`src/rtl/svc_soc_uart_tx_buf.sv`:
```
// Memory-mapped, FIFO-buffered 8N1 UART transmitter on the SoC I/O bus.
// Optional 16-bit drop counter at offset 0x8 is enabled by defining SVC_UART_TX_OVFCNT_EN.
module svc_soc_uart_tx_buf #(
    parameter int unsigned CLOCK_FREQ = 25_000_000,
    parameter int unsigned BAUD_RATE  = 115_200,
    parameter int unsigned DEPTH      = 16,
    parameter logic [31:0] BASE_ADDR  = 32'h8000_0100
) (
    input  logic        clk,
    input  logic        rst,
    input  logic        io_wen,
    input  logic [31:0] io_waddr,
    input  logic [31:0] io_wdata,
    input  logic [3:0]  io_wstrb,
    input  logic        io_ren,
    input  logic [31:0] io_raddr,
    output logic [31:0] io_rdata,
    output logic        uart_tx
);

    localparam int unsigned DIV = (CLOCK_FREQ + BAUD_RATE / 2) / BAUD_RATE;
    localparam int unsigned CW  = (DIV > 1) ? $clog2(DIV) : 1;
    localparam int unsigned AW  = $clog2(DEPTH);
    localparam logic [CW-1:0] CNT_MAX  = CW'(DIV - 1);
    localparam logic [AW:0]   LVL_FULL = (AW + 1)'(DEPTH);

    typedef enum logic [1:0] {StIdle, StStart, StData, StStop} state_t;

    logic [7:0]    r_mem [DEPTH];
    logic [AW-1:0] r_wptr, r_rptr;
    logic [AW:0]   r_level;
    logic          r_ovf;
    logic [31:0]   r_rdata;

    state_t        r_state, w_state_d;
    logic [CW-1:0] r_cnt, w_cnt_d;
    logic [2:0]    r_bit, w_bit_d;
    logic [7:0]    r_shift, w_shift_d;
    logic          r_tx, w_tx_d;

    logic w_whit, w_rhit, w_full, w_empty, w_busy;
    logic w_push_req, w_push, w_drop, w_pop, w_clr;
    logic [7:0]  w_level8;
    logic [31:0] w_status, w_rdata_d;
    logic w_unused_ok;

    assign w_whit   = io_wen && (io_waddr[31:4] == BASE_ADDR[31:4]);
    assign w_rhit   = io_ren && (io_raddr[31:4] == BASE_ADDR[31:4]);
    assign w_full   = (r_level == LVL_FULL);
    assign w_empty  = (r_level == '0);
    assign w_busy   = (r_state != StIdle);
    assign w_level8 = 8'(r_level);

    // Full is judged on the registered level, so a same-cycle pop cannot rescue a push.
    assign w_push_req = w_whit && (io_waddr[3:0] == 4'h0) && io_wstrb[0];
    assign w_push     = w_push_req && !w_full;
    assign w_drop     = w_push_req && w_full;
    assign w_clr      = w_whit && (io_waddr[3:0] == 4'h4) && io_wstrb[0] && io_wdata[3];

    assign w_status    = {16'h0, w_level8, 4'h0, r_ovf, w_busy, w_empty, w_full};
    assign w_unused_ok = ^{io_wdata[31:8], io_wstrb[3:1]};

    always_ff @(posedge clk) begin
        if (w_push) r_mem[r_wptr] <= io_wdata[7:0];
    end

    always_ff @(posedge clk) begin
        if (rst) begin
            r_wptr  <= '0;
            r_rptr  <= '0;
            r_level <= '0;
            r_ovf   <= 1'b0;
        end else begin
            if (w_push) r_wptr <= r_wptr + 1'b1;
            if (w_pop)  r_rptr <= r_rptr + 1'b1;
            case ({w_push, w_pop})
                2'b10:   r_level <= r_level + 1'b1;
                2'b01:   r_level <= r_level - 1'b1;
                default: r_level <= r_level;
            endcase
            if (w_drop)     r_ovf <= 1'b1;
            else if (w_clr) r_ovf <= 1'b0;
        end
    end

`ifdef SVC_UART_TX_OVFCNT_EN
    logic [15:0] r_ovfcnt;

    always_ff @(posedge clk) begin
        if (rst) begin
            r_ovfcnt <= '0;
        end else if (w_clr) begin
            r_ovfcnt <= '0;
        end else if (w_drop && (r_ovfcnt != 16'hFFFF)) begin
            r_ovfcnt <= r_ovfcnt + 16'd1;
        end
    end
`endif

    always_comb begin
        w_rdata_d = '0;
        if (w_rhit) begin
            case (io_raddr[3:0])
                4'h4:    w_rdata_d = w_status;
`ifdef SVC_UART_TX_OVFCNT_EN
                4'h8:    w_rdata_d = {16'h0, r_ovfcnt};
`endif
                default: w_rdata_d = '0;
            endcase
        end
    end

    always_ff @(posedge clk) begin
        if (rst) r_rdata <= '0;
        else     r_rdata <= w_rdata_d;
    end

    // Line level is computed alongside the next state so uart_tx comes straight from a flop.
    always_comb begin
        w_state_d = r_state;
        w_cnt_d   = r_cnt + 1'b1;
        w_bit_d   = r_bit;
        w_shift_d = r_shift;
        w_tx_d    = r_tx;
        w_pop     = 1'b0;
        unique case (r_state)
            StIdle: begin
                w_cnt_d = '0;
                w_tx_d  = 1'b1;
                if (!w_empty) begin
                    w_pop     = 1'b1;
                    w_shift_d = r_mem[r_rptr];
                    w_state_d = StStart;
                    w_tx_d    = 1'b0;
                end
            end
            StStart: begin
                if (r_cnt == CNT_MAX) begin
                    w_cnt_d   = '0;
                    w_bit_d   = '0;
                    w_state_d = StData;
                    w_tx_d    = r_shift[0];
                end
            end
            StData: begin
                if (r_cnt == CNT_MAX) begin
                    w_cnt_d = '0;
                    if (r_bit == 3'd7) begin
                        w_state_d = StStop;
                        w_tx_d    = 1'b1;
                    end else begin
                        w_bit_d   = r_bit + 3'd1;
                        w_shift_d = {1'b0, r_shift[7:1]};
                        w_tx_d    = r_shift[1];
                    end
                end
            end
            StStop: begin
                if (r_cnt == CNT_MAX) begin
                    w_cnt_d   = '0;
                    w_state_d = StIdle;
                    w_tx_d    = 1'b1;
                end
            end
            default: begin
                w_state_d = StIdle;
                w_cnt_d   = '0;
                w_tx_d    = 1'b1;
            end
        endcase
    end

    always_ff @(posedge clk) begin
        if (rst) begin
            r_state <= StIdle;
            r_cnt   <= '0;
            r_bit   <= '0;
            r_shift <= '0;
            r_tx    <= 1'b1;
        end else begin
            r_state <= w_state_d;
            r_cnt   <= w_cnt_d;
            r_bit   <= w_bit_d;
            r_shift <= w_shift_d;
            r_tx    <= w_tx_d;
        end
    end

    assign io_rdata = r_rdata;
    assign uart_tx  = r_tx;

endmodule

```
`config.mk`:
```
export PLATFORM = asap7
export DESIGN_NAME = svc_soc_uart_tx_buf
export DESIGN_NICKNAME = d
export VERILOG_FILES = /design/src/rtl/svc_soc_uart_tx_buf.sv
export SDC_FILE = /design/constraint.sdc
export NUM_CORES = 1
export LEC_CHECK = 0
export BUFFER_PORTS_ARGS = -buffer_cell BUFx2_ASAP7_75t_R
export CORE_ASPECT_RATIO = 0.5
export CORE_MARGIN = 1
export CORE_UTILIZATION = 45
export CORNER = TC
export DETAILED_ROUTE_END_ITERATION = 10
export PLACE_DENSITY = 0.66
export SYNTH_ARGS = -nofsm -noshare
export SYNTH_HDL_FRONTEND = slang
export SYNTH_SLANG_ARGS = --single-unit
```
`constraint.sdc`:
```
# times in ps, capacitances in fF
create_clock -name clk -period 1077 [get_ports clk]
set_input_delay 161.55 -clock clk [delete_from_list [all_inputs] [get_ports clk]]
set_output_delay 161.55 -clock clk [all_outputs]
set_load 2 [all_outputs]
```
Word level (Yosys, flattened, before mapping)
Memory sizes are Yosys's and may differ from the RTL's. A register that Yosys moved wholly into a read port is not among the register bits.
Index checks and enable logic that the tools add are counted.
Widths: inputs -> output; s select.
{ "totals": {"in_bits": 104, "ff_bits": 68, "mem_bits_rw": 128, "word_cells": 94, "n_memories": 1} }
{ "op_classes": {"muxes": 31, "eq_ne": 18, "addsub": 6, "n_bitwise": 2, "n_reduce_logical": 25} }
{ "memory_table": {"columns": ["memory", "depth", "width", "read_ports", "rd_ports_with_merged_regs", "write_ports", "line_no", "source"], "rows": [
  ["r_mem", 16, 8, 1, 1, 1, "29", "logic [7:0] r_mem [DEPTH];"]
]} }
{ "ops": {"columns": ["op", "count"], "rows": [
  ["$eq 28x28->1 const B", 2],
  ["$mux 8", 4],
  ["$pmux 8 s2", 2],
  ["$ne 2x2->1 const B", 6],
  ["$mux 1", 11],
  ["$mux 2", 5],
  ["$pmux 5 s2", 1],
  ["$reduce_bool 2->1", 5],
  ["$logic_and 1x1->1", 9],
  ["$mux 3", 3],
  ["$add 4x1->4 const B", 2],
  ["$add 8x1->8 const B", 1],
  ["$eq 4x3->1 const B", 2],
  ["$eq 8x8->1 const B", 1],
  ["$mux 4", 2],
  ["$pmux 2 s4", 1],
  ["$reduce_and 4->1", 2],
  ["$eq 2x2->1 const B", 3],
  ["$pmux 3 s2", 1],
  ["$reduce_or 3->1", 2],
  ["$add 5x1->5 const B", 1],
  ["$eq 5x5->1 const B", 1],
  ["$logic_not 5->1", 1],
  ["$reduce_and 5->1", 1],
  ["11 further kinds", 13]
]} }

Logic depth before layout (Yosys ltp)
Gate-level depths: netlist (run 1).
{ "depth": {"word_depth": 7, "mapped_depth": 11, "ltp_nobuf": 11} }

Least setup slack after synthesis (run 1)
OpenSTA, ideal clock, no wires.
{ "synth_path": {"kind": "input to register", "start": "in io_waddr[24]", "end": "reg r_level[3]", "cell_stages": 11, "path_buffers": 0, "setup_time_ps": 19.6, "required_time_ps": 1057.4, "arrival_time_ps": 503.3, "setup_slack_ps": 554.1, "cell_sequence": "OR4x1 > OR5x1 > NOR3x1 > AO21x1 > INVx1 > FAx1 > INVx1 > FAx1 > OR5x1 > OA211x2 > AO21x1"} }
{ "synth_between": {"elab_chain_cells": 7, "elab_cells_between_ends": 9, "cone_classes": "eq/ne: 3; mux: 1; reduce/logical: 5"} }
{ "synth_rtl": {"columns": ["item", "line_no", "source"], "rows": [
  ["from (decl)", "12", "input logic [31:0] io_waddr,"],
  ["$eq 28x28->1 *", "47", "assign w_whit = io_wen && (io_waddr[31:4] == BASE_ADDR[31:4]);"],
  ["$logic_and 1x1->1 *", "47", null],
  ["$logic_and 1x1->1 * (2 in a row)", "55", "assign w_push_req = w_whit && (io_waddr[3:0] == 4'h0) && io_wstrb[0];"],
  ["$logic_and 1x1->1 *", "56", "assign w_push = w_push_req && !w_full;"],
  ["$eq 2x1->1 or $eq 2x2->1 (tied branches)", "76", "case ({w_push, w_pop})"],
  ["$pmux 5 s2 or $reduce_bool 2->1 (tied branches)", null, null],
  ["to (signal assigned)", "77", "2'b10: r_level <= r_level + 1'b1;"],
  ["to (signal assigned)", "78", "2'b01: r_level <= r_level - 1'b1;"],
  ["to (signal assigned)", "79", "default: r_level <= r_level;"],
  ["to (decl)", "31", "logic [AW:0] r_level;"]
]} }
Every way passes the cells marked *; elsewhere a longest branch is shown, timed or not.
A chain may end at the register's enable or synchronous reset.

Final worst setup path (run 1)
Same ends and word-level chain as after synthesis.

==> summary.txt, run 1 <==
Outcome
  • Status: completed

Clock network
  • Max Root-Sink Buffers: 2
  • Clk Latency, worst-skew pair: 81 ps
  • CTS hold repair buffers: 0
  • Clock buffer count from CTS: 17
  • H-tree lvl count: 4
  • CTS Sinks: between 150 and 200
  • Post-CTS Resized: 0
  • Root Driver: BUFx8
  • # Post-CTS Setup Buffers: 0
  • Clk slew on worst S/H paths: 13 ps
  • CTS tree: built

Cells and area
  • P&R area growth vs syn: 5.22%
  • Final nets: approximately 1.1k
  • Post-route cell area: 136 um2
  • Final core utilization: between 40% and 50%
  • Share of cells above drive strength 1: roughly a third
  • Antenna diode count: 0
  • Fill count: about 1.4k

Detailed routing
  • Post-Route WL: roughly 2400 um
  • WL M3: around 1100 um
  • Initial DRC Count: between 150 and 200
  • Pre-antenna DRT Iters: 4
  • Antenna Nets Post-Route: 0
  • WL/cell: approximately 2.1 um
  • Vias: about 8.5k
  • Routed wl M4: roughly 200 um
  • Residual DRC: 0
  • M2 WL: around 1000 um
  • Vias/cell: 7.55

Critical path
  • Arrival @ worst endpoint: around 540 ps
  • CP Cell Sequence: BUFx2 -> OR4x1 -> OR5x1 -> NOR3x1 -> AO21x1 -> INVx1 -> FAx1 -> INVx1 -> FAx1 -> OR5x1 -> OA211x2 -> AO21x1
  • CP max-delay cell: OR5x1
  • R2R cell count: 10
  • Reg-to-Reg Start: r_level[3]
  • FF-to-FF End: r_level[3]
  • Setup crit end kind: register
  • Startpoint types: input pin
  • Crit-path leading delay family: simple AND/OR/NAND/NOR gates
  • Reg2Reg Setup Slack: between 600 and 700 ps
  • Critical Path RT: 1136 ps
  • CP max FO: 5
  • Largest stage delay, worst path: 60 ps
  • Crit path kind: input pin to register
  • Buf/Inv on CP: 3

Synthesis
  • Mapped Area: between 100 and 150 um2
  • Distinct cells, synth: 32
  • Syn avg cell area: approximately 0.13 um2
  • Top_reg_cell synth: DFFHQNx1
  • Sequential cell area fraction in the yosys report: between 30 and 40%
  • #FFs+latches synth: 177
  • Largest area contributor in the netlist: DFFHQNx1
  • Top cells by count, synth: 212 x NAND2x1, 177 x DFFHQNx1, 132 x OA21x2
  • Mapped Cells: roughly 1000
  • Ys async rst share: 0%
  • Most numerous cell in the Yosys netlist: NAND2x1
  • Top cells by area, synth: DFFHQNx1 40%, NAND2x1 14%, OA21x2 10%
  • Synthesis Warnings: 1
  • Synth top area share: between 30% and 40%

Global route
  • Largest net degree at the start of global routing: 86
  • Vias in the first global route: ~7.7k
  • First-pass GRT wire length: roughly 3800 um
  • All-Layer GR Usage: a little under 8%
  • Grt ovf: 0

Timing
  • Fin crit share: about 45%
  • Final setup fails: 0
  • Fmax achieved: ~2000 MHz
  • Worst-Margin Slew: just under 300 ps
  • Slew Limit Fails: 0
  • Final hold violation count: 0
  • Clk_skew: roughly 7.7 ps
  • Max transition margin: just under 7%
  • Final TNS setup: 0 ps
  • Post-route minimum period: between 400 and 500 ps
  • RSZ-0062 raised after global routing: false
  • Fin Hold WS: about 54 ps

Die
  • Initial Util: 45.5%
  • Die Span X: 26.0 um
  • Full die area: between 300 and 400 um2
  • DIE HEIGHT: around 14 um
  • I/O pins: around 140
  • Core area: roughly 280 um2
  • Site Rows: between 40 and 50

Pwr
  • P per Cell Area: ~4000 nW/um2
  • P_leak: between 100 and 150 nW
  • Power, Total: about 0.00056 W
  • Peak VDD IR: 0.00170 V

Min path
  • HP Class: register to register
  • HP Start: r_bit[2]
  • WHS Path Cells: 1
  • Worst Hold Endpoint: r_bit[2]

Placement
  • Dpl cell area: about 130 um2
  • Placer Congestion: approximately 0.56
  • Hpwl dp: approximately 1600 um
  • PortBufs: 86

Job
  • Max_cap viols: 0
## layout by cell type (no fill, tap or decap), types with 3 or more instances in the layout
cell type,n
XNOR2x2,4
BUFx16f,16
OA33x2,7
NOR2x1,26
INVx6,3
NAND2x1,212
OR5x1,22
OA21x2,132
BUFx2,88
AND4x1,5
OR4x1,24
AO221x1,8
AND5x1,3
TIELOx1,23
INVx1,103
AO21x1,9
XOR2x2,5
OA211x2,69
DFFHQNx1,175
OR3x1,19
AND3x1,28
OAI21x1,10
AND2x2,17
OR2x2,8
## worst register-to-register path: stages, from the launching register on
cell      delay [ps]
DFFHQNx1          73
AND5x1            46
OR2x2             38
AO21x1            40
INVx1             39
FAx1              39
INVx1             23
FAx1              28
OR5x1             52
OA211x2           40
AO21x1            22
## logic make-up after synthesis
group,count (synthesis),share of synthesized area (%)
flops,177,39.9
fa+ha+maj,2,0.316
compound gates,241,20.5
other cells,1,0.0338
xor+xnor,9,1.12
simple gates,367,25.9
buf+inv,202,12.2
## power by group
group | internal (W) | total [W] | switching (W)
logic | 0.0000517 | 0.000113 | 0.0000616
registers | 0.000210 | 0.000220 | 0.00000928
clock network | 0.000136 | 0.000225 | 0.0000884
## how the worst max path moves through the flow
stage	startpoint	cells past startpoint	to	slack (ps)
detailed placement	io_waddr[24]	12	r_level[3]	511
global placement	io_waddr[24]	12	r_level[3]	519
CTS	io_waddr[24]	12	r_level[3]	591
global route	io_waddr[24]	12	r_level[3]	580
finish	io_waddr[24]	12	r_level[3]	591
floorplan	io_waddr[24]	11	r_level[3]	554
## sequential cells by signal, summed over array words and instances, names as in the netlist, 3 cells and up, named ones only
register and flops:
r_bit 3, r_wptr 4, r_cnt 8, r_mem 128, r_shift 8, io_rdata 9
r_rptr 4, r_level 5
## stage by stage
| stage | setup WS, ps | std cells |
|---|---|---|
| 6_report | 591 | 1130 |
| 5_1_grt | 580 | 1130 |
| 4_1_cts | 591 | 1130 |
| 3_5_place_dp | 511 | 1098 |
| 3_3_place_gp | 519 | 1098 |
| 2_1_floorplan | 554 | 1021 |
## cell type report
class                      instances  area, um2  share of cell area (%)
clock buffer                      23       6.65                    4.89
clock inverter                     9       1.41                    1.04
inverter                         103       4.51                    3.31
multi-input combinational        619       61.8                    45.4
sequential                       177       51.6                    38.0
tap                               88       2.57                    1.89
tie                               23       1.01                   0.739
timing repair buffer              88       6.44                    4.74
## per-layer routing
layer  track usage (%)  vias to the layer above  share of wire (%)
M1                   -                     3373                  -
M2                19.4                     4652                 43
M3                15.2                      423                 45
M4                2.14                       79                8.4
M5                1.88                        0                3.0
M6                   0                        0                  0
M7                   0                        -                  0
Note: power is estimated with default switching activity, not from simulation.
==> inputs of run 2 (changes only) <==
- ABC_AREA: unset -> 1
- clock period: 1077 -> 470 ps (I/O delays scaled with it)
==> run 2 against run 1 <==
  * Register-to-register slack lost 560 ps
  * Sequential cell count unchanged
  * Global-route usage is 0.94 points higher
  * Die area increased by 9.0%
  * Routed wire length is 18% higher
  * Combinational power grew to 4.4 times the previous value
  * Synthesized cell count is 17% higher
  * Synthesized area grew 10%
  * Critical path type is now register to register
  * Highest routed layer unchanged
==> summary.txt, run 2 <==
Outcome
  • Status: completed (unchanged)

Synthesis
  • Top_reg_cell synth: DFFHQNx1 (unchanged)
  • Ys async rst share: 0% (unchanged)
  • Main combinational cell family by area after synthesis: compound AO/OA/AOI/OAI gates (was simple AND/OR/NAND/NOR gates)
  • Synth top area share: 36.3% (was 39.9%)
  • Mapped Cells: 1164 (was 999)
  • Simple-Gate Fraction of Synth Area: 23.8% (was 25.9%)
  • Complex-gate fraction of the synthesized area: 28.1% (was 20.5%)
  • #FFs+latches synth: 177 (unchanged)
  • Largest area contributor in the netlist: DFFHQNx1 (unchanged)
  • Most numerous cell in the Yosys netlist: DFFHQNx1 (was NAND2x1)
  • Post-synthesis adder-cell area fraction: 0.287% (was 0.316%)
  • Synthesis Warnings: 1 (unchanged)
  • Top cells by count, synth: 177 x DFFHQNx1, 167 x INVx1, 158 x AO21x1 (was 212 x NAND2x1, 177 x DFFHQNx1, 132 x OA21x2)
  • Top cells by area, synth: DFFHQNx1 36%, OAI21x1 12%, AO21x1 9.7% (was DFFHQNx1 40%, NAND2x1 14%, OA21x2 10%)
  • Syn avg cell area: 0.122 um2 (was 0.129 um2)
  • Distinct cells, synth: 38 (was 32)
  • Mapped Area: 142 um2 (was 129 um2)
  • XOR/XNOR share of the synthesized area: 0.225% (was 1.12%)
  • Sequential cell area fraction in the yosys report: 36.3% (was 39.9%)

Cells and area
  • Share of cells above drive strength 1: 23.8% (was 34.9%)
  • Largest register by flop count: r_mem (unchanged)
  • Most frequent cells in the layout: 176 x DFFHQNx1, 166 x INVx1, 158 x AO21x1 (was 212 x NAND2x1, 175 x DFFHQNx1, 132 x OA21x2)
  • Antenna diode count: 0 (unchanged)
  • P&R area growth vs syn: 8.73% (was 5.22%)
  • Final nets: 1323 (was 1135)
  • Commonest non-fill, non-tap cell in the layout: DFFHQNx1 (was NAND2x1)
  • Largest register FFs: 128 (unchanged)

Critical path
  • CP max-delay cell: DFFHQNx1 (was OR5x1)
  • Startpoint types: register (was input pin)
  • Crit path kind: register to register (was input pin to register)
  • CP max FO: 5 (unchanged)
  • Setup crit end kind: register (unchanged)
  • Critical Path RT: 548 ps (was 1136 ps)
  • CP Cell Sequence: AND4x2 -> NAND2x1 -> NAND2x2 -> AOI21x1 -> FAx1 -> INVx1 -> FAx1 -> XNOR2x2 -> NAND2x1 -> OAI21x1 -> OA21x2 (was BUFx2 -> OR4x1 -> OR5x1 -> NOR3x1 -> AO21x1 -> INVx1 -> FAx1 -> INVx1 -> FAx1 -> OR5x1 -> OA211x2 -> AO21x1)
  • Arrival @ worst endpoint: 471 ps (was 545 ps)
  • Largest stage delay, worst path: 69 ps (was 60 ps)

Global route
  • Largest net degree at the start of global routing: 65 (was 86)
  • First-pass GRT wire length: 4480 um (was 3750 um)
  • All-Layer GR Usage: 8.89% (was 7.95%)
  • Grt ovf: 0 (unchanged)
  • Vias in the first global route: 9084 (was 7734)

Timing
  • Post-route minimum period: about 390 ps
  • Fin crit share: about 84%
  • Slew Limit Fails: 0 (unchanged)
  • Final hold violation count: 0 (unchanged)
  • Final TNS setup: 0 ps (unchanged)
  • Fin Hold WS: 10.5 ps (was 53.6 ps)
  • Clk_skew: 10.5 ps (was 7.72 ps)
  • Worst-Margin Slew: 193 ps (was 298 ps)
  • Fmax achieved: 2540 MHz
  • Max transition margin: 39.6% (was 6.83%)
  • RSZ-0062 raised after global routing: false (unchanged)
  • Final setup fails: 0 (unchanged)

Clock network
  • CTS hold repair buffers: 0 (unchanged)
  • Max Root-Sink Buffers: 2 (unchanged)
  • Post-CTS Resized: 0 (unchanged)
  • H-tree lvl count: 4 (unchanged)
  • Clock buffer count from CTS: 17 (unchanged)
  • Clk Latency, worst-skew pair: 83 ps (was 81 ps)
  • CTS Sinks: 177 (unchanged)
  • Clk slew on worst S/H paths: 15 ps (was 13 ps)
  • Root Driver: BUFx8 (unchanged)
  • CTS tree: built (unchanged)
  • # Post-CTS Setup Buffers: 0 (unchanged)

Detailed routing
  • Post-Route WL: 2830 um (was 2400 um)
  • Vias: 9584 (was 8527)
  • Vias/cell: 7.13 (was 7.55)
  • Pre-antenna DRT Iters: 4 (unchanged)
  • Residual DRC: 0 (unchanged)
  • Antenna Nets Post-Route: 0 (unchanged)
  • WL/cell: 2.10 um (was 2.12 um)
  • Initial DRC Count: 260 (was 196)

Placement
  • PortBufs: 86 (unchanged)
  • Placer Congestion: 0.573 (was 0.559)
  • Hpwl dp: 1920 um (was 1570 um)

Pwr
  • P per Cell Area: 10100 nW/um2 (was 4100 nW/um2)
  • Peak VDD IR: 0.00416 V (was 0.00170 V)
  • Power, Total: 0.00156 W (was 0.000558 W)
  • P_leak: 150 nW (was 134 nW)

Die
  • Full die area: 396 um2 (was 363 um2)
  • Die Span X: 27.2 um (was 26.0 um)
  • Core area: 312 um2 (was 284 um2)
  • Site Rows: 46 (was 44)
  • I/O pins: 137 (unchanged)
  • Initial Util: 45.6% (was 45.5%)
  • DIE HEIGHT: 14.6 um (was 14.0 um)

Min path
  • HP Class: input pin to register (was register to register)

Job
  • Max_cap viols: 0 (unchanged)
run 2: changes by cell type after synthesis, sizes merged, moves of 21 or more:
cell	change
AO21	+179
OAI21	+134
OA21	-121
NAND2	-75
INV	+71
OA211	-67
NOR2	+41
AOI21	+35
OR5	-21
run 2: area by class of cell:
class | count | area [um2]
Tie cell | 23 | 1.01
Multi-Input combinational cell | 717 | 74.6
Inverter | 174 | 7.76
Clock inverter | 3 | 0.248
Tap cell | 116 | 3.38
Timing Repair Buffer | 107 | 8.34
Fill cell | 1550 | 157
Clock buffer | 28 | 7.81
Sequential cell | 177 | 51.6
run 2: final timing paths:
path              cells after the start         from  slack (ps)          end
setup / recovery                     11   r_level[3]          76   r_level[3]
hold / removal                        2  io_wdata[4]          10  r_mem[7][4]
setup reg to reg                     11   r_level[3]          76   r_level[3]
hold reg to reg                       3  r_mem[3][5]          62  r_mem[3][5]
run 2: worst max-delay path: cells and delay by family, from the launching register on:
kind | cells | cell delay [ps]
simple gates | 4 | 114
compound gates | 3 | 71
flops | 1 | 69
fa+ha+maj | 2 | 65
xor+xnor | 1 | 44
buf+inv | 1 | 23
run 2: cell families (layout without fill, tap and decap cells):
| group | after synthesis | after routing |
|---|---|---|
| AO/OA/AOI/OAI | 386 | 386 |
| AND/OR/NAND/NOR | 327 | 327 |
| buffers and inverters | 269 | 312 |
| flip-flops | 177 | 177 |
| adder cells (fa/ha/maj) | 2 | 2 |
| XOR/XNOR | 2 | 2 |
| other | 1 | 23 |
run 2: through the flow:
step           worst slack (ps)  utilization [%]  std cells  area [um2]
6_report                   76.3             49.6       1345         155
5_1_grt                    61.5             49.6       1345         155
4_1_cts                    77.1             49.6       1345         155
3_5_place_dp               60.8             47.0       1314         147
3_3_place_gp               61.2             47.0       1314         147
2_1_floorplan              97.2                -       1186         143
run 2: report_power, final:
group | leakage, nW | internal, W | total, W | switching (W)
combinational | 98.6 | 0.000202 | 0.000500 | 0.000298
sequential | 38.6 | 0.000495 | 0.000517 | 0.0000218
clock | 12.5 | 0.000354 | 0.000542 | 0.000188
run 2: layer usage:
metal	routed length [um]	vias to the layer above	track usage, %
M3	1370	487	18.0
M2	1100	5171	20.0
M7	0	-	0
M5	85	0	2.49
M6	0	0	0
M1	-	3840	-
M4	269	86	2.69
==> inputs of run 3 (changes only) <==
- clock period: 470 -> 408 ps (I/O delays scaled with it)
==> run 3 against run 2 <==
  * Non-clock buffer count increased by 16
  * Clock skew is 2.2 ps lower
  * Worst setup slack worse by 40 ps
  * Clock power grew 4.8%
  * Combinational power rose by 18%
  * Critical path depth unchanged
  * Fmax up 5.9%
  * Critical endpoint unchanged
  * Largest cell class unchanged
  * Largest power group is now sequential cells
==> summary.txt, run 3 (synthesized netlist as in run 2, its figures left out) <==
Detailed routing
  • Residual DRC: 0 (unchanged)
  • Antenna Nets Post-Route: 0 (unchanged)
  • WL/cell: 2.08 um (was 2.10 um)
  • Vias/cell: 7.10 (was 7.13)
  • Vias: 9662 (was 9584)
  • Post-Route WL: 2830 um (about the same)
  • Pre-antenna DRT Iters: 4 (unchanged)
  • WL M3: 1340 um (was 1370 um)
  • Initial DRC Count: 175 (was 260)
  • M2 WL: 1140 um (was 1100 um)
  • Routed wl M4: 259 um (was 269 um)

Timing
  • Slew Limit Fails: 0 (unchanged)
  • Fmax achieved: 2690 MHz (was 2540 MHz)
  • Final worst-path setup slack: 36.1 ps (was 76.3 ps)
  • RSZ-0062 raised after global routing: false (unchanged)
  • Final setup fails: 0 (unchanged)
  • Post-route minimum period: 372 ps (was 394 ps)
  • Clk_skew: 8.31 ps (was 10.5 ps)
  • Final TNS setup: 0 ps (unchanged)
  • Final hold violation count: 0 (unchanged)
  • Worst-Margin Slew: 190 ps (was 193 ps)
  • Max transition margin: 40.5% (was 39.6%)
  • Fin crit share: 91.1% (was 83.8%)

Critical path
  • CP max FO: 5 (unchanged)
  • Setup crit end kind: register (unchanged)
  • Startpoint types: register (unchanged)
  • Critical Path RT: 486 ps (was 548 ps)
  • Crit path kind: register to register (unchanged)
  • Reg2Reg Setup Slack: 36 ps (was 76 ps)
  • Arrival @ worst endpoint: 449 ps (was 471 ps)

Cells and area
  • Commonest non-fill, non-tap cell in the layout: DFFHQNx1 (unchanged)
  • Largest register by flop count: r_mem (unchanged)
  • Most frequent cells in the layout: 176 x DFFHQNx1, 166 x INVx1, 158 x AO21x1 (unchanged)
  • Largest register FFs: 128 (unchanged)
  • Antenna diode count: 0 (unchanged)
  • Share of cells above drive strength 1: 24.8% (was 23.8%)
  • P&R area growth vs syn: 9.11% (was 8.73%)
  • Final nets: 1339 (was 1323)
  • Post-route insts no fill: 1361 (was 1345)

Placement
  • Hpwl dp: 2000 um (was 1920 um)
  • PortBufs: 86 (unchanged)
  • Placed cell count: 1330 (was 1314)
  • Placer Congestion: 0.602 (was 0.573)
  • Post-Place Setup Slack: 37.7 ps (was 60.8 ps)

Die
  • Core area: 312 um2 (unchanged)
  • I/O pins: 137 (unchanged)
  • DIE HEIGHT: 14.6 um (unchanged)
  • Initial Util: 45.6% (unchanged)
  • Site Rows: 46 (unchanged)
  • Full die area: 396 um2 (unchanged)
  • Die Span X: 27.2 um (unchanged)

Global route
  • Grt ovf: 0 (unchanged)
  • All-Layer GR Usage: 8.88% (was 8.89%)
  • Vias in the first global route: 9065 (was 9084)
  • First-pass GRT wire length: 4460 um (was 4480 um)
  • Largest net degree at the start of global routing: 65 (unchanged)

Pwr
  • Peak VDD IR: 0.00534 V (was 0.00416 V)
  • P per Cell Area: 11300 nW/um2 (was 10100 nW/um2)
  • P_leak: 150 nW (about the same)
  • Power, Total: 0.00175 W (was 0.00156 W)

Clock network
  • # Post-CTS Setup Buffers: 0 (unchanged)
  • Clk Latency, worst-skew pair: 81 ps (was 83 ps)
  • Clk slew on worst S/H paths: 13 ps (was 15 ps)
  • Clock buffer count from CTS: 17 (unchanged)
  • CTS hold repair buffers: 0 (unchanged)
  • Post-CTS Resized: 0 (unchanged)
  • Root Driver: BUFx8 (unchanged)
  • CTS Sinks: 177 (unchanged)
  • Max Root-Sink Buffers: 2 (unchanged)
  • CTS tree: built (unchanged)
  • H-tree lvl count: 4 (unchanged)

Job
  • Max_cap viols: 0 (unchanged)

Outcome
  • Status: completed (unchanged)

Min path
  • HP Class: input pin to register (unchanged)
[run 3: worst paths after layout]
check | to | cells after the start | start
max reg2reg | r_level[3] | 11 | r_level[3]
min | r_mem[7][6] | 2 | io_wdata[6]
min reg2reg | io_rdata[3] | 2 | r_ovf
max | r_level[3] | 11 | r_level[3]
[run 3: per-stage QoR]
step / hold WS, ps / util (%) / instance area, um2
after floorplan: 60.4 / - / 143
after global placement: 61.4 / 47.5 / 148
after detailed placement: 61.8 / 47.5 / 148
after CTS: 0.533 / 49.8 / 155
after global routing: 1.22 / 49.8 / 155
final: 4.38 / 49.8 / 155
[run 3: cell type report]
type / instances / area, um2
inverter: 174 / 7.76
sequential: 177 / 51.6
fill: 1576 / 157
timing repair buffer: 123 / 9.68
clock inverter: 1 / 0.0729
tap: 116 / 3.38
clock buffer: 30 / 7.19
tie: 23 / 1.01
multi-input combinational: 717 / 74.6
[run 3: report_power, final]
group          total, W  internal (W)  switching (W)
Sequential     0.000594      0.000571      0.0000230
Combinational  0.000588      0.000242       0.000346
Clock          0.000568      0.000362       0.000206
Total           0.00175       0.00117       0.000575
[run 3: per-layer routing]
metal	track usage [%]	vias to the layer above	share of wire (%)
M4	2.60	86	9.1
M5	2.48	0	3.1
M1	-	3872	-
M6	0	0	0
M2	20.9	5198	40
M3	17.3	506	47
M7	0	-	0
[run 3: worst max-delay path, stage by stage, from the launching register on]
cell	delay, ps
DFFHQNx1	70
AND4x2	51
NAND2x1	21
NAND2x2	26
AOI21x1	20
FAx1	29
INVx1	22
FAx1	28
XNOR2x2	44
NAND2x1	17
OAI21x1	12
OA21x2	25
